===== config.mk =====
export PLATFORM = asap7
export DESIGN_NAME = fifo_wr_arb
export DESIGN_NICKNAME = d
export VERILOG_FILES = /design/src/rtl/fifo_arb_pkg.sv /design/src/rtl/rr_pick.sv /design/src/rtl/fifo_wr_arb.sv
export SDC_FILE = /design/constraint.sdc
export NUM_CORES = 1
export LEC_CHECK = 0
export BUFFER_PORTS_ARGS = -buffer_cell BUFx2_ASAP7_75t_R
export CAP_MARGIN = 15
export CELL_PAD_IN_SITES_DETAIL_PLACEMENT = 0
export CELL_PAD_IN_SITES_GLOBAL_PLACEMENT = 1
export CORE_ASPECT_RATIO = 0.7
export CORE_MARGIN = 1
export CORE_UTILIZATION = 40
export CORNER = WC
export CTS_BUF_LIST = BUFx4_ASAP7_75t_R BUFx8_ASAP7_75t_R
export DETAILED_ROUTE_END_ITERATION = 10
export GPL_TIMING_DRIVEN = 0
export PLACE_DENSITY = 0.93
export REMOVE_ABC_BUFFERS = 1
export SLEW_MARGIN = 20
export SYNTH_ARGS = -nofsm -noshare
export SYNTH_HDL_FRONTEND = slang
export SYNTH_HIERARCHICAL = 1
export SYNTH_MINIMUM_KEEP_SIZE = 0
export SYNTH_SLANG_ARGS = --single-unit

===== constraint.sdc =====
# times in ps, capacitances in fF
create_clock -name clk -period 650 [get_ports clk]
set_clock_uncertainty 20 [all_clocks]
set_input_delay 65 -clock clk [delete_from_list [all_inputs] [get_ports clk]]
set_output_delay 65 -clock clk [all_outputs]
set_load 0.5 [all_outputs]

===== src/rtl/fifo_arb_pkg.sv =====
// Shared defaults and types for the FIFO write arbiter.
package fifo_arb_pkg;

  localparam int NUM_REQ_DEF   = 4;
  localparam int DATA_W_DEF    = 4;
  localparam int BURST_MAX_DEF = 2;

  typedef enum logic {
    IDLE  = 1'b0,
    GRANT = 1'b1
  } arb_state_t;

  typedef logic [3:0] beat_cnt_t;

endpackage


===== src/rtl/rr_pick.sv =====
// Combinational round-robin picker: first set bit of req at or after start, wrapping.
module rr_pick #(
  parameter int N  = 4,
  parameter int IW = (N > 1) ? $clog2(N) : 1
) (
  input  logic [N-1:0]  req,
  input  logic [IW-1:0] start,
  output logic          found,
  output logic [IW-1:0] idx
);

  logic [IW:0]   sum;
  logic [IW-1:0] cand;

  always_comb begin
    // NOTE: every output and temporary gets a default before the loop so no latch is inferred.
    found = 1'b0;
    idx   = '0;
    sum   = '0;
    cand  = '0;
    // Walk offsets from farthest to nearest so the nearest hit overwrites the others.
    for (int i = N - 1; i >= 0; i--) begin
      sum = {1'b0, start} + (IW + 1)'(i);
      if (sum >= (IW + 1)'(N)) sum = sum - (IW + 1)'(N);
      cand = sum[IW-1:0];
      if (req[cand]) begin
        found = 1'b1;
        idx   = cand;
      end
    end
  end

endmodule


===== src/rtl/fifo_wr_arb.sv =====
// Round-robin burst arbiter feeding one downstream FIFO write port.
// Define FIFO_ARB_STATS_EN to add saturating per-requester beat counters on stat_beats.
module fifo_wr_arb
  import fifo_arb_pkg::*;
#(
  parameter int NUM_REQ   = NUM_REQ_DEF,
  parameter int DATA_W    = DATA_W_DEF,
  parameter int BURST_MAX = BURST_MAX_DEF
) (
  input  logic                         clk,
  input  logic                         rst,
  input  logic [NUM_REQ-1:0]           req_valid,
  input  logic [NUM_REQ*DATA_W-1:0]    req_data,
  output logic [NUM_REQ-1:0]           req_ready,
  input  logic                         fifo_full,
  output logic                         write_en,
  output logic [DATA_W-1:0]            write_data,
`ifdef FIFO_ARB_STATS_EN
  output logic [NUM_REQ*8-1:0]         stat_beats,
`endif
  output logic                         grant_valid,
  output logic [$clog2(NUM_REQ)-1:0]   grant_id
);

  localparam int        ID_W       = $clog2(NUM_REQ);
  localparam beat_cnt_t BURST_LAST = beat_cnt_t'(BURST_MAX);

  arb_state_t        state;
  logic [ID_W-1:0]   rr_ptr;
  beat_cnt_t         beat_cnt;
  beat_cnt_t         beat_next;
  logic [ID_W-1:0]   next_ptr;
  logic              pick_found;
  logic [ID_W-1:0]   pick_idx;
  logic              owner_valid;
  logic              beat;
  logic [DATA_W-1:0] req_slice [NUM_REQ];

  for (genvar g = 0; g < NUM_REQ; g++) begin : g_slice
    assign req_slice[g] = req_data[g*DATA_W +: DATA_W];
  end

  rr_pick #(.N(NUM_REQ), .IW(ID_W)) u_pick (
    .req   (req_valid),
    .start (rr_ptr),
    .found (pick_found),
    .idx   (pick_idx)
  );

  // rst gates the beat so a reset cycle never writes, even mid-burst.
  assign owner_valid = req_valid[grant_id];
  assign beat        = grant_valid & owner_valid & ~fifo_full & ~rst;
  assign beat_next   = beat_cnt + beat_cnt_t'(1);
  assign next_ptr    = (grant_id == ID_W'(NUM_REQ - 1)) ? '0 : grant_id + ID_W'(1);

  always_comb begin
    req_ready  = '0;
    write_en   = beat;
    write_data = '0;
    if (beat) begin
      req_ready[grant_id] = 1'b1;
      write_data          = req_slice[grant_id];
    end
  end

  always_ff @(posedge clk) begin
    // NOTE: state registers use non-blocking assignments so every flop samples pre-edge values.
    if (rst) begin
      state       <= IDLE;
      rr_ptr      <= '0;
      beat_cnt    <= '0;
      grant_id    <= '0;
      grant_valid <= 1'b0;
    end else begin
      case (state)
        IDLE: begin
          if (pick_found) begin
            state       <= GRANT;
            grant_id    <= pick_idx;
            grant_valid <= 1'b1;
            beat_cnt    <= '0;
          end
        end
        GRANT: begin
          // A dropped request ends the grant even while the FIFO is full.
          if (!owner_valid || (beat && beat_next == BURST_LAST)) begin
            state       <= IDLE;
            grant_valid <= 1'b0;
            beat_cnt    <= '0;
            rr_ptr      <= next_ptr;
          end else if (beat) begin
            beat_cnt <= beat_next;
          end
        end
        default: begin
          state       <= IDLE;
          grant_valid <= 1'b0;
        end
      endcase
    end
  end

`ifdef FIFO_ARB_STATS_EN
  logic [7:0] stat_cnt [NUM_REQ];

  always_ff @(posedge clk) begin
    // NOTE: these counters are a handful of flops, not a RAM, so a reset loop over them is fine.
    if (rst) begin
      for (int i = 0; i < NUM_REQ; i++) stat_cnt[i] <= '0;
    end else if (beat && stat_cnt[grant_id] != 8'hFF) begin
      stat_cnt[grant_id] <= stat_cnt[grant_id] + 8'd1;
    end
  end

  for (genvar g = 0; g < NUM_REQ; g++) begin : g_stat
    assign stat_beats[g*8 +: 8] = stat_cnt[g];
  end
`endif

endmodule

===== asap7_excerpts/config.mk =====
# Some lines of asap7/config.mk
# The design's config.mk overrides what is set with ?=.
export DONT_USE_CELLS          = *x1p*_ASAP7* *xp*_ASAP7*
export DONT_USE_CELLS          += SDF* ICG*
export IO_PLACER_H             ?= M4
export IO_PLACER_V             ?= M5
export MIN_ROUTING_LAYER       ?= M2
export MIN_CLK_ROUTING_LAYER   ?= M4
export MAX_ROUTING_LAYER       ?= M7

===== asap7_excerpts/tech.lef =====
# Some lines of asap7/lef/asap7_tech_1x_201209.lef
LAYER M1
  TYPE ROUTING ;
  DIRECTION VERTICAL ;
  PITCH 0.036 ;
  WIDTH 0.018 ;
END M1
LAYER M2
  TYPE ROUTING ;
  DIRECTION HORIZONTAL ;
  WIDTH 0.018 ;
  PITCH 0.045 0.036 ;
END M2
LAYER M3
  TYPE ROUTING ;
  DIRECTION VERTICAL ;
  PITCH 0.036 ;
  WIDTH 0.018 ;
END M3
LAYER M4
  TYPE ROUTING ;
  DIRECTION HORIZONTAL ;
  PITCH 0.048 ;
  WIDTH 0.024 ;
END M4
LAYER M5
  TYPE ROUTING ;
  DIRECTION VERTICAL ;
  PITCH 0.048 ;
  WIDTH 0.024 ;
END M5
LAYER M6
  TYPE ROUTING ;
  DIRECTION HORIZONTAL ;
  PITCH 0.064 ;
  WIDTH 0.032 ;
END M6
LAYER M7
  TYPE ROUTING ;
  DIRECTION VERTICAL ;
  PITCH 0.064 ;
  WIDTH 0.032 ;
  TYPE ROUTING ;
  DIRECTION VERTICAL ;
END M7
# Some lines of asap7/lef/asap7sc7p5t_28_R_1x_220121a.lef
SITE asap7sc7p5t
  CLASS CORE ;
  SIZE 0.054 BY 0.270 ;
END asap7sc7p5t

===== asap7_excerpts/setRC.tcl =====
# Some lines of asap7/setRC.tcl
# kohm/um and fF/um, for estimates until the routed wires are extracted.
set_layer_rc -layer M2 -resistance 4.62311E-02 -capacitance 1.84542E-01
set_layer_rc -layer M3 -resistance 3.63251E-02 -capacitance 1.53955E-01
set_layer_rc -layer M4 -resistance 2.03083E-02 -capacitance 1.89434E-01
set_layer_rc -layer M5 -resistance 1.93005E-02 -capacitance 1.71593E-01
set_layer_rc -layer M6 -resistance 1.18619E-02 -capacitance 1.76146E-01
set_layer_rc -layer M7 -resistance 1.25311E-02 -capacitance 1.47030E-01
set_wire_rc -signal -resistance 3.23151E-02 -capacitance 1.73323E-01
set_wire_rc -clock -resistance 5.13971E-02 -capacitance 1.44549E-01

===== asap7_excerpts/cells.lib =====
/* Parts of the Liberty data used for synthesis and timing (excerpt, values as in the source).
   Cells: for some kinds of gate, the type with the most instances after synthesis of the first run.
   It also covers part of the worst setup path after layout of the first run. Delay tables are given
   for some arcs of that path, cut to the rows and columns near its slews and loads. Of an arc's
   conditions, only those that set its delay on the path are kept. All files have the units and
   conditions of the first. Everything else is left out. */
/* asap7/lib/NLDM/asap7sc7p5t_AO_RVT_SS_nldm_211120.lib.gz */
library (asap7sc7p5t_AO_RVT_SS_nldm_211120) {
  delay_model : table_lookup;
  capacitive_load_unit (1,ff);
  leakage_power_unit : "1pW";
  time_unit : "1ps";
  voltage_unit : "1V";
  input_threshold_pct_fall : 50;
  input_threshold_pct_rise : 50;
  nom_temperature : 100;
  nom_voltage : 0.63;
  output_threshold_pct_fall : 50;
  output_threshold_pct_rise : 50;
  slew_lower_threshold_pct_fall : 10;
  slew_lower_threshold_pct_rise : 10;
  slew_upper_threshold_pct_fall : 90;
  slew_upper_threshold_pct_rise : 90;
  operating_conditions (PVT_0P63V_100C) {
    process : 1;
    temperature : 100;
    voltage : 0.63;
  }
  lu_table_template (delay_template_7x7_x1) {
    variable_1 : input_net_transition;
    variable_2 : total_output_net_capacitance;
  }
  cell (AO211x2_ASAP7_75t_R) {
    area : 0.23328;
    pin (Y) {
      direction : output;
      function : "(A1 * A2) + (B) + (C)";
      max_capacitance : 92.16;
      timing () {
        related_pin : "A1";
        timing_sense : positive_unate;
        timing_type : combinational;
        cell_fall (delay_template_7x7_x1) {
          index_1 ("40, 80, 160, 320");
          index_2 ("2.88, 5.76");
          values ( \
            "48.2867, 56.8833", \
            "53.3667, 62.2987", \
            "59.8543, 69.1889", \
            "67.0582, 77.0669" \
          );
        }
      }
    }
    pin (A1) {
      direction : input;
      capacitance : 0.843544;
    }
    pin (A2) {
      direction : input;
      capacitance : 0.793978;
    }
    pin (B) {
      direction : input;
      capacitance : 0.768002;
    }
    pin (C) {
      direction : input;
      capacitance : 0.807729;
    }
  }
}
/* asap7/lib/NLDM/asap7sc7p5t_INVBUF_RVT_SS_nldm_220122.lib.gz */
library (asap7sc7p5t_INVBUF_RVT_SS_nldm_211120) {
  lu_table_template (delay_template_7x7_x1) {
    variable_1 : input_net_transition;
    variable_2 : total_output_net_capacitance;
  }
  cell (BUFx2_ASAP7_75t_R) {
    area : 0.0729;
    pin (Y) {
      direction : output;
      function : "A";
      max_capacitance : 92.16;
      timing () {
        related_pin : "A";
        timing_sense : positive_unate;
        timing_type : combinational;
        cell_fall (delay_template_7x7_x1) {
          index_1 ("10, 20, 40");
          index_2 ("1.44, 2.88, 5.76");
          values ( \
            "29.3422, 33.9744, 41.8852", \
            "32.9584, 37.607, 45.5072", \
            "39.9892, 44.6455, 52.5143" \
          );
        }
      }
    }
    pin (A) {
      direction : input;
      capacitance : 0.5065;
    }
  }
  cell (INVx1_ASAP7_75t_R) {
    area : 0.04374;
    leakage_power () {
      value : 707.158;
    }
    pin (Y) {
      direction : output;
      function : "!A";
      max_capacitance : 46.08;
    }
    pin (A) {
      direction : input;
      capacitance : 0.578766;
    }
  }
}
/* asap7/lib/NLDM/asap7sc7p5t_OA_RVT_SS_nldm_211120.lib.gz */
library (asap7sc7p5t_OA_RVT_SS_nldm_211120) {
  lu_table_template (delay_template_7x7_x1) {
    variable_1 : input_net_transition;
    variable_2 : total_output_net_capacitance;
  }
  cell (OA211x2_ASAP7_75t_R) {
    area : 0.11664;
    pin (Y) {
      direction : output;
      function : "(A1 * B * C) + (A2 * B * C)";
      max_capacitance : 92.16;
      timing () {
        related_pin : "C";
        timing_sense : positive_unate;
        timing_type : combinational;
        when : "(A1 * A2 * B)";
        cell_fall (delay_template_7x7_x1) {
          index_1 ("40, 80");
          index_2 ("1.44, 2.88");
          values ( \
            "67.6786, 73.9354", \
            "82.7357, 88.9136" \
          );
        }
      }
    }
    pin (A1) {
      direction : input;
      capacitance : 0.452518;
    }
    pin (A2) {
      direction : input;
      capacitance : 0.481403;
    }
    pin (B) {
      direction : input;
      capacitance : 0.364942;
    }
    pin (C) {
      direction : input;
      capacitance : 0.375156;
    }
  }
}
/* asap7/lib/NLDM/asap7sc7p5t_SEQ_RVT_SS_nldm_220123.lib */
library (asap7sc7p5t_SEQ_RVT_SS_nldm_220123) {
  cell (DFFHQNx1_ASAP7_75t_R) {
    area : 0.2916;
    leakage_power () {
      value : 3148.24;
    }
    pin (QN) {
      direction : output;
      function : "IQN";
      max_capacitance : 46.08;
    }
    pin (CLK) {
      direction : input;
      capacitance : 0.446638;
    }
    pin (D) {
      direction : input;
      capacitance : 0.524726;
    }
    ff (IQN,IQNN) {
      clocked_on : "CLK";
      next_state : "!D";
    }
  }
}
/* asap7/lib/NLDM/asap7sc7p5t_SIMPLE_RVT_SS_nldm_211120.lib.gz */
library (asap7sc7p5t_SIMPLE_RVT_SS_nldm_211120) {
  lu_table_template (delay_template_7x7_x1) {
    variable_1 : input_net_transition;
    variable_2 : total_output_net_capacitance;
  }
  cell (AND2x2_ASAP7_75t_R) {
    area : 0.08748;
    leakage_power () {
      value : 2258.46;
    }
    pin (Y) {
      direction : output;
      function : "(A * B)";
      max_capacitance : 92.16;
    }
    pin (A) {
      direction : input;
      capacitance : 0.447496;
    }
    pin (B) {
      direction : input;
      capacitance : 0.490388;
    }
  }
  cell (NAND2x1_ASAP7_75t_R) {
    area : 0.08748;
    pin (Y) {
      direction : output;
      function : "(!A) + (!B)";
      max_capacitance : 46.08;
      timing () {
        related_pin : "A";
        timing_sense : negative_unate;
        timing_type : combinational;
        cell_rise (delay_template_7x7_x1) {
          index_1 ("20, 40");
          index_2 ("1.44, 2.88");
          values ( \
            "25.1208, 34.5319", \
            "32.5429, 42.1174" \
          );
        }
      }
    }
    pin (A) {
      direction : input;
      capacitance : 0.924899;
    }
    pin (B) {
      direction : input;
      capacitance : 0.924444;
    }
  }
}

======== Cells and area after synthesis of the first run, for the excerpt's cell types ========
instances and area
  library cell      count  total area (µm²)
  INVx1             14     0.612
  AND2x2            12     1.050
  DFFHQNx1          10     2.916
  OA211x2           10     1.166
  BUFx2             9      0.656
  NAND2x1           6      0.525
  AO211x2           2      0.467
  other types (26)  56     6.094
  total             119    13.486

======== Worst setup path after layout of the first run, arc by arc ========
Loads are pin plus wire capacitance. Wire resistance can move a delay away from a plain table lookup.
start of the path
  kind .................................... reg2out
  launch clock arrival .................... 67.5 ps
arcs
  library cell  arc      edges       wire delay to the input (ps)  input transition (ps)  fanout  output load (fF)  cell delay (ps)
  DFFHQNx1      CLK->QN  rise->rise  0.0                           21.9                   16      9.87              142.9
  INVx1         A->Y     rise->fall  0.4                           159.6                  13      8.60              101.2
  AO211x2       A1->Y    fall->fall  1.5                           124.1                  5       3.86              59.9
  NAND2x1       A->Y     fall->rise  0.4                           32.4                   2       2.36              35.8
  NOR2x2        A->Y     rise->fall  0.2                           46.6                   9       5.23              36.3
  OA211x2       C->Y     fall->fall  0.8                           42.7                   1       0.66              65.3
  BUFx2         A->Y     fall->fall  0.1                           20.3                   1       0.81              31.0
at the end point
  data arrival time ....................... 543.2 ps
  data required time ...................... 565.0 ps
  setup slack ............................. 21.8 ps

==> run_summary.xml, run 1 <==
<?xml version="1.0" encoding="UTF-8"?>
<metrics>
  <group name="route">
    <metric name="drt-wirelength-per-cell" unit="um">1.47</metric>
    <metric name="total_m3_wirelength_after_detailed_routing" unit="um">120</metric>
    <metric name="drt_pass1_iterations" unit="">3</metric>
    <metric name="post_drt_via_cell_ratio" unit="">6.32</metric>
    <metric name="route.final.wire_length" unit="um">261</metric>
    <metric name="drt-m2-wl" unit="um">98</metric>
    <metric name="drt-initial-drc-count" unit="">35</metric>
    <metric name="post-route-drc-count" unit="">0</metric>
    <metric name="m4_wirelength" unit="um">24</metric>
    <metric name="final_ant_viol_nets" unit="">0</metric>
    <metric name="route.vias.total" unit="">1125</metric>
  </group>
  <group name="critical_path">
    <metric name="timing_worst_setup_path_type" unit="">reg -&gt; out</metric>
    <metric name="cp_data_arrival_time" unit="ps">543</metric>
    <metric name="setup_crit_end_kind" unit="">output pin</metric>
    <metric name="critical_path_peak_fanout" unit="">16</metric>
    <metric name="critPathRequiredTime" unit="ps">565</metric>
    <metric name="startpoint_type_of_the_worst_setup_path" unit="">register</metric>
  </group>
  <group name="yosys">
    <metric name="ys.flop_type" unit="">DFFHQNx1</metric>
    <metric name="yosys.area.top_type_share" unit="">0.216</metric>
    <metric name="netlist_top_cells_count" unit="">INVx1 (14), AND2x2 (12), DFFHQNx1 (10), OA211x2 (10)</metric>
    <metric name="synth_unique_cells" unit="">33</metric>
    <metric name="synth_area" unit="um^2">13.5</metric>
    <metric name="yosys.cell_count.top_type" unit="">INVx1</metric>
    <metric name="synth_register_bits" unit="">10</metric>
    <metric name="synth_async_sr_flop_share" unit="">0</metric>
    <metric name="synth.top_cells.by_area" unit="">DFFHQNx1 (22%), OA211x2 (8.6%), AND2x2 (7.8%)</metric>
    <metric name="synthesis.area_per_instance" unit="um^2">0.113</metric>
    <metric name="ys_warn_count" unit="">33</metric>
    <metric name="synth.yosys.seq_area_share" unit="">0.216</metric>
    <metric name="syn_inst" unit="">119</metric>
    <metric name="yosysTopAreaCell" unit="">DFFHQNx1</metric>
  </group>
  <group name="placement">
    <metric name="gp_congestion" unit="">0.503</metric>
    <metric name="port-buffer-count" unit="">34</metric>
    <metric name="placement.setup.worst_slack" unit="ps">98.4</metric>
    <metric name="hpwlAfterDp" unit="um">223</metric>
  </group>
  <group name="cts">
    <metric name="htree_num_levels" unit="">1</metric>
    <metric name="cts_buffers" unit="">3</metric>
    <metric name="cts_max_path_buffers" unit="">2</metric>
    <metric name="worstSkewPairLatency" unit="ps">68</metric>
    <metric name="cts_post_setup_buffers_inserted" unit="">0</metric>
    <metric name="cts_root_buf" unit="">BUFx4</metric>
    <metric name="post_cts_resize_count" unit="">0</metric>
    <metric name="ctsHoldBuffers" unit="">0</metric>
    <metric name="cts_tree" unit="">done</metric>
    <metric name="cts.sinks" unit="">10</metric>
    <metric name="clkSlewWorstSetupHoldPaths" unit="ps">23</metric>
  </group>
  <group name="floorplanning">
    <metric name="design.die.area" unit="um^2">61.3</metric>
    <metric name="num_io_pins" unit="">35</metric>
    <metric name="fp-row-count" unit="">17</metric>
    <metric name="core_area" unit="um^2">31.7</metric>
    <metric name="initial_utilization" unit="">0.425</metric>
    <metric name="die-height" unit="um">6.86</metric>
    <metric name="die_width" unit="um">8.94</metric>
  </group>
  <group name="sta">
    <metric name="slew_limit_fails" unit="">0</metric>
    <metric name="finalCritPeriodShare" unit="">0.967</metric>
    <metric name="finalSetupViolCount" unit="">0</metric>
    <metric name="worst_slew_margin_rel" unit="">0.495</metric>
    <metric name="max_freq" unit="GHz">1.59</metric>
    <metric name="tightest_slew" unit="ps">162</metric>
    <metric name="layout_setup_ws" unit="ps">21.8</metric>
    <metric name="rsz0062_at_grt" unit="">false</metric>
    <metric name="hold-worst-slack" unit="ps">28.2</metric>
    <metric name="setup_tns" unit="ps">0</metric>
    <metric name="min_period" unit="ps">628</metric>
    <metric name="hold_viol_final" unit="">0</metric>
  </group>
  <group name="power">
    <metric name="ir_worst_vdd" unit="uV">956</metric>
    <metric name="total_leakage_power" unit="nW">197</metric>
    <metric name="post-layout-total-power" unit="mW">0.0523</metric>
    <metric name="cellPowerDensity" unit="nW/um^2">3210</metric>
  </group>
  <group name="worst_hold_path">
    <metric name="type_of_the_most_critical_hold_path" unit="">in -&gt; reg</metric>
  </group>
  <group name="finish">
    <metric name="layout-drive-gt1-share" unit="">0.556</metric>
    <metric name="antennaDiodeCount" unit="">0</metric>
    <metric name="finalNetCount" unit="">168</metric>
    <metric name="syn2layout_area_growth" unit="%">20.8</metric>
    <metric name="finish.utilization" unit="">0.513</metric>
    <metric name="n_fill_cell" unit="">183</metric>
  </group>
  <group name="global_route">
    <metric name="grt_total_usage" unit="">0.0552</metric>
    <metric name="pin_count_of_the_biggest_net_entering_global_routing" unit="">17</metric>
    <metric name="overflow" unit="">0</metric>
    <metric name="first_global_vias" unit="">1103</metric>
    <metric name="grt_pass1_wl" unit="um">453</metric>
  </group>
  <group name="run">
    <metric name="cap_viol_max_count" unit="">0</metric>
  </group>
  <group name="outcome">
    <metric name="run_status" unit="">finished, final reports clean</metric>
  </group>
</metrics>
==> critical path: stages, from the launching register on <==
cell      delay, ps
DFFHQNx1        143
INVx1           101
AO211x2          60
NAND2x1          36
NOR2x2           36
OA211x2          65
BUFx2            31
==> through the flow <==
| stage | std cells | cell area [um^2] |
|---|---|---|
| finish | 178 | 16.3 |
| global route | 178 | 16.3 |
| CTS | 178 | 16.3 |
| detailed placement | 174 | 15.8 |
| global placement | 174 | 15.8 |
| floorplan | 106 | 12.3 |
==> final timing paths <==
check / depth (start not counted) / startpoint / to / slack (ps)
worst max-delay path: 6 / grant_id[0] / write_data[3] / 22
worst min-delay path: 3 / rst / beat_cnt[0] / 28
worst max register to register: 5 / grant_id[0] / beat_cnt[1] / 133
worst min register to register: 1 / beat_cnt[3] / beat_cnt[3] / 65
==> where the power goes <==
group | switching, mW | leakage [nW] | internal, mW
logic | 0.00815 | 162 | 0.0104
clock network | 0.00497 | 8.25 | 0.0105
registers | 0.00213 | 27.0 | 0.0160
total | 0.0153 | 197 | 0.0369
==> metal layers <==
layer | GRT usage | vias to the layer above | part of all wire
M7 | 0 | - | 0
M1 | - | 457 | -
M4 | 0.0211 | 35 | 0.092
M2 | 0.121 | 555 | 0.38
M3 | 0.103 | 78 | 0.46
M5 | 0.0270 | 0 | 0.069
M6 | 0 | 0 | 0
==> state kept, by name (all words and copies together), names as in the netlist <==
register     flops
beat_cnt         4
grant_id         2
grant_valid      1
rr_ptr           2
state            1
==> layout by cell type (no fill, tap or decap) <==
master / synthesis / layout
AND2x2: 12 / 12
AND3x1: 4 / 4
AND4x1: 1 / 1
AND4x2: 1 / 1
AND5x1: 1 / 1
AO211x2: 2 / 2
AO21x1: 9 / 9
AO31x2: 1 / 1
AO32x1: 2 / 2
AOI21x1: 2 / 2
AOI22x1: 3 / 3
BUFx2: 9 / 34
BUFx4: 0 / 3
BUFx8: 1 / 1
DFFHQNx1: 10 / 10
INVx1: 14 / 14
INVx2: 2 / 2
INVx8: 1 / 1
NAND2x1: 6 / 6
NOR2x1: 1 / 1
NOR2x2: 1 / 1
OA211x2: 10 / 10
OA21x2: 1 / 1
OAI21x1: 2 / 2
OAI22x1: 4 / 4
OR2x2: 8 / 8
OR2x4: 1 / 1
OR3x1: 3 / 3
OR4x1: 1 / 1
OR4x2: 1 / 1
OR5x1: 1 / 1
XOR2x2: 1 / 1
==> area by class of cell <==
cell class,instances,area (um^2),area share
multi-input cells,79,8.54,0.525
flip-flops and latches,10,2.92,0.179
repair buffers,34,2.48,0.152
well taps,34,0.991,0.0609
inverters,17,0.875,0.0537
clock buffers,4,0.481,0.0295
==> cell families (layout without fill, tap and decap cells) <==
| kind of cell | count (synthesis) | count (layout) | synth area share |
|---|---|---|---|
| XOR/XNOR | 1 | 1 | 0.0119 |
| AND/OR/NAND/NOR | 42 | 42 | 0.290 |
| buffers and inverters | 30 | 55 | 0.150 |
| AO/OA/AOI/OAI | 36 | 36 | 0.332 |
| flip-flops | 10 | 10 | 0.216 |
Note: power is estimated with default switching activity, not from simulation.
==> inputs of run 2 (changes only) <==
--- a/config.mk
+++ b/config.mk
@@ -9,7 +9,7 @@
 export CAP_MARGIN = 15
 export CELL_PAD_IN_SITES_DETAIL_PLACEMENT = 0
 export CELL_PAD_IN_SITES_GLOBAL_PLACEMENT = 1
-export CORE_ASPECT_RATIO = 0.7
+export CORE_ASPECT_RATIO = 0.5
 export CORE_MARGIN = 1
 export CORE_UTILIZATION = 40
 export CORNER = WC
==> run_summary.xml, run 2 (synthesized netlist as in run 1, its figures left out) <==
<?xml version="1.0" encoding="UTF-8"?>
<metrics>
  <group name="cts">
    <metric name="cts_max_path_buffers" unit="">2</metric>
    <metric name="clkSlewWorstSetupHoldPaths" unit="ps">22</metric>
    <metric name="cts_buffers" unit="">3</metric>
    <metric name="cts_root_buf" unit="">BUFx4</metric>
    <metric name="cts_post_setup_buffers_inserted" unit="">0</metric>
    <metric name="ctsHoldBuffers" unit="">0</metric>
    <metric name="cts.sinks" unit="">10</metric>
    <metric name="htree_num_levels" unit="">1</metric>
    <metric name="post_cts_resize_count" unit="">0</metric>
    <metric name="cts_tree" unit="">done</metric>
    <metric name="worstSkewPairLatency" unit="ps">67</metric>
  </group>
  <group name="outcome">
    <metric name="run_status" unit="">finished, final reports clean</metric>
  </group>
  <group name="placement">
    <metric name="placement.setup.worst_slack" unit="ps">89.4</metric>
    <metric name="hpwlAfterDp" unit="um">214</metric>
    <metric name="placed_area" unit="um^2">15.6</metric>
    <metric name="port-buffer-count" unit="">34</metric>
    <metric name="gp_congestion" unit="">0.530</metric>
  </group>
  <group name="sta">
    <metric name="worst_slew_margin_rel" unit="">0.461</metric>
    <metric name="tightest_slew" unit="ps">172</metric>
    <metric name="finalSetupViolCount" unit="">0</metric>
    <metric name="setup_tns" unit="ps">0</metric>
    <metric name="min_period" unit="ps">606</metric>
    <metric name="hold_viol_final" unit="">0</metric>
    <metric name="max_freq" unit="GHz">1.65</metric>
    <metric name="slew_limit_fails" unit="">0</metric>
    <metric name="rsz0062_at_grt" unit="">false</metric>
    <metric name="layout_setup_ws" unit="ps">44.4</metric>
    <metric name="finalCritPeriodShare" unit="">0.932</metric>
  </group>
  <group name="critical_path">
    <metric name="setup_crit_end_kind" unit="">output pin</metric>
    <metric name="critPathRequiredTime" unit="ps">565</metric>
    <metric name="timing_worst_setup_path_type" unit="">reg -&gt; out</metric>
    <metric name="critical_path_peak_fanout" unit="">16</metric>
    <metric name="startpoint_type_of_the_worst_setup_path" unit="">register</metric>
    <metric name="cp_data_arrival_time" unit="ps">521</metric>
  </group>
  <group name="run">
    <metric name="cap_viol_max_count" unit="">0</metric>
  </group>
  <group name="floorplanning">
    <metric name="core_area" unit="um^2">30.8</metric>
    <metric name="design.die.area" unit="um^2">62.3</metric>
    <metric name="die-height" unit="um">6.11</metric>
    <metric name="fp-row-count" unit="">14</metric>
    <metric name="num_io_pins" unit="">35</metric>
    <metric name="die_width" unit="um">10.2</metric>
    <metric name="initial_utilization" unit="">0.438</metric>
  </group>
  <group name="global_route">
    <metric name="pin_count_of_the_biggest_net_entering_global_routing" unit="">17</metric>
    <metric name="grt_pass1_wl" unit="um">429</metric>
    <metric name="first_global_vias" unit="">1061</metric>
    <metric name="overflow" unit="">0</metric>
    <metric name="grt_total_usage" unit="">0.0541</metric>
  </group>
  <group name="finish">
    <metric name="n_fill_cell" unit="">174</metric>
    <metric name="syn2layout_area_growth" unit="%">18.3</metric>
    <metric name="layout_top_registers" unit="">beat_cnt (4), grant_id (2), rr_ptr (2)</metric>
    <metric name="antennaDiodeCount" unit="">0</metric>
    <metric name="finish.utilization" unit="">0.518</metric>
    <metric name="finalNetCount" unit="">168</metric>
    <metric name="most_common_cell_after_layout_fill_and_taps_aside" unit="">BUFx2</metric>
    <metric name="number_of_flip_flops_under_the_largest_register_name" unit="">4</metric>
    <metric name="layout-drive-gt1-share" unit="">0.559</metric>
    <metric name="largest-register" unit="">beat_cnt</metric>
    <metric name="finish.instance_area" unit="um^2">16.0</metric>
    <metric name="leading_cell_types_in_the_layout_fill_and_taps_excluded" unit="">BUFx2 (34), INVx1 (13), AND2x2 (12)</metric>
  </group>
  <group name="route">
    <metric name="final_ant_viol_nets" unit="">0</metric>
    <metric name="drt-initial-drc-count" unit="">20</metric>
    <metric name="post-route-drc-count" unit="">0</metric>
    <metric name="post_drt_via_cell_ratio" unit="">6.36</metric>
    <metric name="route.final.wire_length" unit="um">261</metric>
    <metric name="drt-wirelength-per-cell" unit="um">1.53</metric>
    <metric name="drt_pass1_iterations" unit="">2</metric>
    <metric name="route.vias.total" unit="">1088</metric>
  </group>
  <group name="power">
    <metric name="total_leakage_power" unit="nW">195</metric>
    <metric name="ir_worst_vdd" unit="uV">725</metric>
    <metric name="post-layout-total-power" unit="mW">0.0480</metric>
    <metric name="cellPowerDensity" unit="nW/um^2">3010</metric>
  </group>
  <group name="worst_hold_path">
    <metric name="type_of_the_most_critical_hold_path" unit="">in -&gt; reg</metric>
  </group>
</metrics>
[run 2: changes by cell type in the layout (fill, tap and decap cells not counted), sizes merged]
| cell | before | now |
|---|---|---|
| BUF | 38 | 37 |
[run 2: layout make-up]
cell class	count	area, um^2	share of cell area
Inverter	17	0.889	0.0558
Timing Repair Buffer	34	2.48	0.155
Clock buffer	3	0.306	0.0192
Tap cell	28	0.816	0.0512
Sequential cell	10	2.92	0.183
Multi-Input combinational cell	79	8.54	0.536
[run 2: metal layers]
metal	GRT usage	part of all wire	routed length [um]
M2	0.117	0.38	98
M3	0.104	0.45	117
M4	0.0187	0.077	20
M5	0.0244	0.092	24
M6	0	0	0
M7	0	0	0
[run 2: per-stage QoR]
| step | std cells | hold WS, ps |
|---|---|---|
| 2_1_floorplan | 106 | 58.9 |
| 3_3_place_gp | 168 | 62.7 |
| 3_5_place_dp | 168 | 62.8 |
| 4_1_cts | 171 | 29.7 |
| 5_1_grt | 171 | 29.7 |
| 6_report | 171 | 29.6 |
[run 2: worst paths after layout]
path                             startpoint            end  slack, ps  cells past startpoint
worst min register to register  beat_cnt[3]    beat_cnt[3]         64                      1
worst max register to register  grant_id[0]    beat_cnt[1]        166                      5
worst max-delay path            grant_id[0]  write_data[1]         44                      6
worst min-delay path                    rst    beat_cnt[0]         30                      3
[run 2: critical path, stage by stage (launching register included)]
cell	delay, ps
DFFHQNx1	149
INVx2	74
AO211x2	58
NAND2x1	37
NOR2x2	36
OA211x2	65
BUFx2	31
[run 2: power breakdown]
part           switching [mW]  internal, mW
sequential            0.00216        0.0160
clock                 0.00463       0.00647
combinational         0.00815        0.0104
total                  0.0149        0.0329
==> inputs of run 3 (changes only) <==
--- a/config.mk
+++ b/config.mk
@@ -9,7 +9,7 @@
 export CAP_MARGIN = 15
 export CELL_PAD_IN_SITES_DETAIL_PLACEMENT = 0
 export CELL_PAD_IN_SITES_GLOBAL_PLACEMENT = 1
-export CORE_ASPECT_RATIO = 0.5
+export CORE_ASPECT_RATIO = 1.5
 export CORE_MARGIN = 1
 export CORE_UTILIZATION = 40
 export CORNER = WC
==> run_summary.xml, run 3 (synthesized netlist as in run 1, its figures left out) <==
<?xml version="1.0" encoding="UTF-8"?>
<metrics>
  <group name="outcome">
    <metric name="run_status" unit="">finished, final reports clean</metric>
  </group>
  <group name="cts">
    <metric name="cts.sinks" unit="">10</metric>
    <metric name="htree_num_levels" unit="">1</metric>
    <metric name="cts_tree" unit="">done</metric>
    <metric name="cts_max_path_buffers" unit="">2</metric>
    <metric name="cts_buffers" unit="">3</metric>
    <metric name="clkSlewWorstSetupHoldPaths" unit="ps">24</metric>
    <metric name="cts_root_buf" unit="">BUFx4</metric>
    <metric name="worstSkewPairLatency" unit="ps">68</metric>
    <metric name="ctsHoldBuffers" unit="">0</metric>
  </group>
  <group name="critical_path">
    <metric name="cp_data_arrival_time" unit="ps">523</metric>
    <metric name="worst_setup_path_startpoint" unit="">grant_id[0]</metric>
    <metric name="ff2ff_setup_slack" unit="ps">169</metric>
    <metric name="startpoint_type_of_the_worst_setup_path" unit="">register</metric>
    <metric name="timing_worst_setup_path_type" unit="">reg -&gt; out</metric>
    <metric name="critical_path_peak_fanout" unit="">16</metric>
    <metric name="critPathRequiredTime" unit="ps">565</metric>
    <metric name="setup_crit_end_kind" unit="">output pin</metric>
    <metric name="r2r-end" unit="">beat_cnt[1]</metric>
    <metric name="rr_worst_depth" unit="">5</metric>
    <metric name="r2r-start" unit="">grant_id[0]</metric>
    <metric name="critPathCapture" unit="">write_data[0]</metric>
  </group>
  <group name="placement">
    <metric name="port-buffer-count" unit="">34</metric>
    <metric name="dp_cells" unit="">192</metric>
    <metric name="gp_congestion" unit="">0.514</metric>
    <metric name="hpwlAfterDp" unit="um">236</metric>
    <metric name="placed_area" unit="um^2">16.3</metric>
  </group>
  <group name="finish">
    <metric name="n_fill_cell" unit="">183</metric>
    <metric name="fin_cells" unit="">196</metric>
    <metric name="ff_latch_area" unit="um^2">2.92</metric>
    <metric name="leading_cell_types_in_the_layout_fill_and_taps_excluded" unit="">BUFx2 (34), INVx1 (13), AND2x2 (12)</metric>
    <metric name="layout-drive-gt1-share" unit="">0.563</metric>
    <metric name="finish.utilization" unit="">0.510</metric>
    <metric name="multi_input_comb_area" unit="um^2">8.54</metric>
    <metric name="syn2layout_area_growth" unit="%">24.8</metric>
    <metric name="antennaDiodeCount" unit="">0</metric>
    <metric name="finalNetCount" unit="">168</metric>
    <metric name="largest-register" unit="">beat_cnt</metric>
    <metric name="layout_top_registers" unit="">beat_cnt (4), grant_id (2), rr_ptr (2)</metric>
    <metric name="number_of_flip_flops_under_the_largest_register_name" unit="">4</metric>
    <metric name="most_common_cell_after_layout_fill_and_taps_aside" unit="">BUFx2</metric>
    <metric name="finish.instance_area" unit="um^2">16.8</metric>
  </group>
  <group name="power">
    <metric name="switching_power" unit="mW">0.0155</metric>
    <metric name="clockPowerShare" unit="">0.296</metric>
    <metric name="cellPowerDensity" unit="nW/um^2">3130</metric>
    <metric name="total_leakage_power" unit="nW">198</metric>
    <metric name="power_report.internal_total" unit="mW">0.0369</metric>
    <metric name="comb_power_share" unit="">0.359</metric>
    <metric name="ir_worst_vdd" unit="uV">1200</metric>
    <metric name="power.share.sequential" unit="">0.346</metric>
    <metric name="switching_power_as_a_share_of_total_power" unit="">0.295</metric>
  </group>
  <group name="sta">
    <metric name="hold_viol_final" unit="">0</metric>
    <metric name="setup_tns" unit="ps">0</metric>
    <metric name="finalSetupViolCount" unit="">0</metric>
    <metric name="finalCritPeriodShare" unit="">0.935</metric>
    <metric name="hold-worst-slack" unit="ps">27.7</metric>
    <metric name="max_freq" unit="GHz">1.65</metric>
    <metric name="min_period" unit="ps">608</metric>
    <metric name="tightest_slew" unit="ps">174</metric>
    <metric name="slew_limit_fails" unit="">0</metric>
    <metric name="rsz0062_at_grt" unit="">false</metric>
    <metric name="worst_slew_margin_rel" unit="">0.458</metric>
  </group>
  <group name="route">
    <metric name="post_drt_via_cell_ratio" unit="">5.61</metric>
    <metric name="drt-wirelength-per-cell" unit="um">1.43</metric>
    <metric name="final_ant_viol_nets" unit="">0</metric>
    <metric name="route.vias.total" unit="">1099</metric>
    <metric name="m4_wirelength" unit="um">41</metric>
    <metric name="route.final.wire_length" unit="um">280</metric>
    <metric name="drt-m2-wl" unit="um">92</metric>
    <metric name="total_m3_wirelength_after_detailed_routing" unit="um">141</metric>
    <metric name="drt-initial-drc-count" unit="">6</metric>
    <metric name="post-route-drc-count" unit="">0</metric>
    <metric name="drt_pass1_iterations" unit="">2</metric>
  </group>
  <group name="floorplanning">
    <metric name="num_io_pins" unit="">35</metric>
    <metric name="core_area" unit="um^2">33.0</metric>
    <metric name="die_width" unit="um">6.74</metric>
    <metric name="initial_utilization" unit="">0.409</metric>
    <metric name="die-height" unit="um">9.11</metric>
    <metric name="design.die.area" unit="um^2">61.4</metric>
    <metric name="fp-row-count" unit="">26</metric>
  </group>
  <group name="worst_hold_path">
    <metric name="type_of_the_most_critical_hold_path" unit="">in -&gt; reg</metric>
  </group>
  <group name="run">
    <metric name="cap_viol_max_count" unit="">0</metric>
  </group>
  <group name="global_route">
    <metric name="grt_total_usage" unit="">0.0594</metric>
    <metric name="overflow" unit="">0</metric>
    <metric name="grt_pass1_wl" unit="um">463</metric>
    <metric name="pin_count_of_the_biggest_net_entering_global_routing" unit="">17</metric>
    <metric name="first_global_vias" unit="">1077</metric>
  </group>
</metrics>
[run 3: per-stage QoR]
| stage | setup WS [ps] | power [mW] |
|---|---|---|
| final | 42.1 | 0.0526 |
| after global routing | 20.3 | 0.0543 |
| after CTS | 12.1 | 0.0527 |
| after detailed placement | 90.5 | 0.0375 |
| after global placement | 92.4 | 0.0372 |
| after floorplan | 171 | 0.0328 |
[run 3: final cells by class]
| class | instances | area share |
|---|---|---|
| Clock buffer | 4 | 0.0286 |
| Inverter | 17 | 0.0529 |
| Multi-Input combinational cell | 79 | 0.508 |
| Sequential cell | 10 | 0.173 |
| Tap cell | 52 | 0.0901 |
| Timing Repair Buffer | 34 | 0.147 |
[run 3: metal layers]
metal / up-vias / part of all wire / track usage
M1: 457 / - / -
M6: 0 / 0 / 0
M5: 0 / 0.021 / 0.0164
M2: 572 / 0.33 / 0.106
M4: 10 / 0.15 / 0.0292
M7: - / 0 / 0
M3: 60 / 0.50 / 0.133
[run 3: how the worst min path moves through the flow]
stage	from	to	depth (start not counted)
after floorplan	beat_cnt[3]	beat_cnt[3]	1
after global placement	beat_cnt[3]	beat_cnt[3]	1
after detailed placement	beat_cnt[3]	beat_cnt[3]	1
after CTS	rst	beat_cnt[0]	3
after global routing	rst	beat_cnt[0]	3
final	rst	beat_cnt[0]	3
[run 3: timing repair]
item	4_1_cts	5_1_grt
setup endpoints to repair	0	8
setup buffers	0	0
resized for setup	0	1
endpoints found under the hold margin	0	0
[run 3: power groups by stage]
stage               logic [mW]  clock network (mW)  registers [mW]
finish                  0.0189              0.0156          0.0182
global route            0.0197              0.0163          0.0184
CTS                     0.0189              0.0156          0.0182
detailed placement      0.0188                   0          0.0187
global placement        0.0185                   0          0.0186
floorplan               0.0145                   0          0.0183
[run 3: worst max-delay path, cell delays in order (launching register included)]
cell      delay, ps
DFFHQNx1        150
INVx2            74
AO211x2          58
NAND2x1          37
NOR2x2           36
OA211x2          65
BUFx2            31
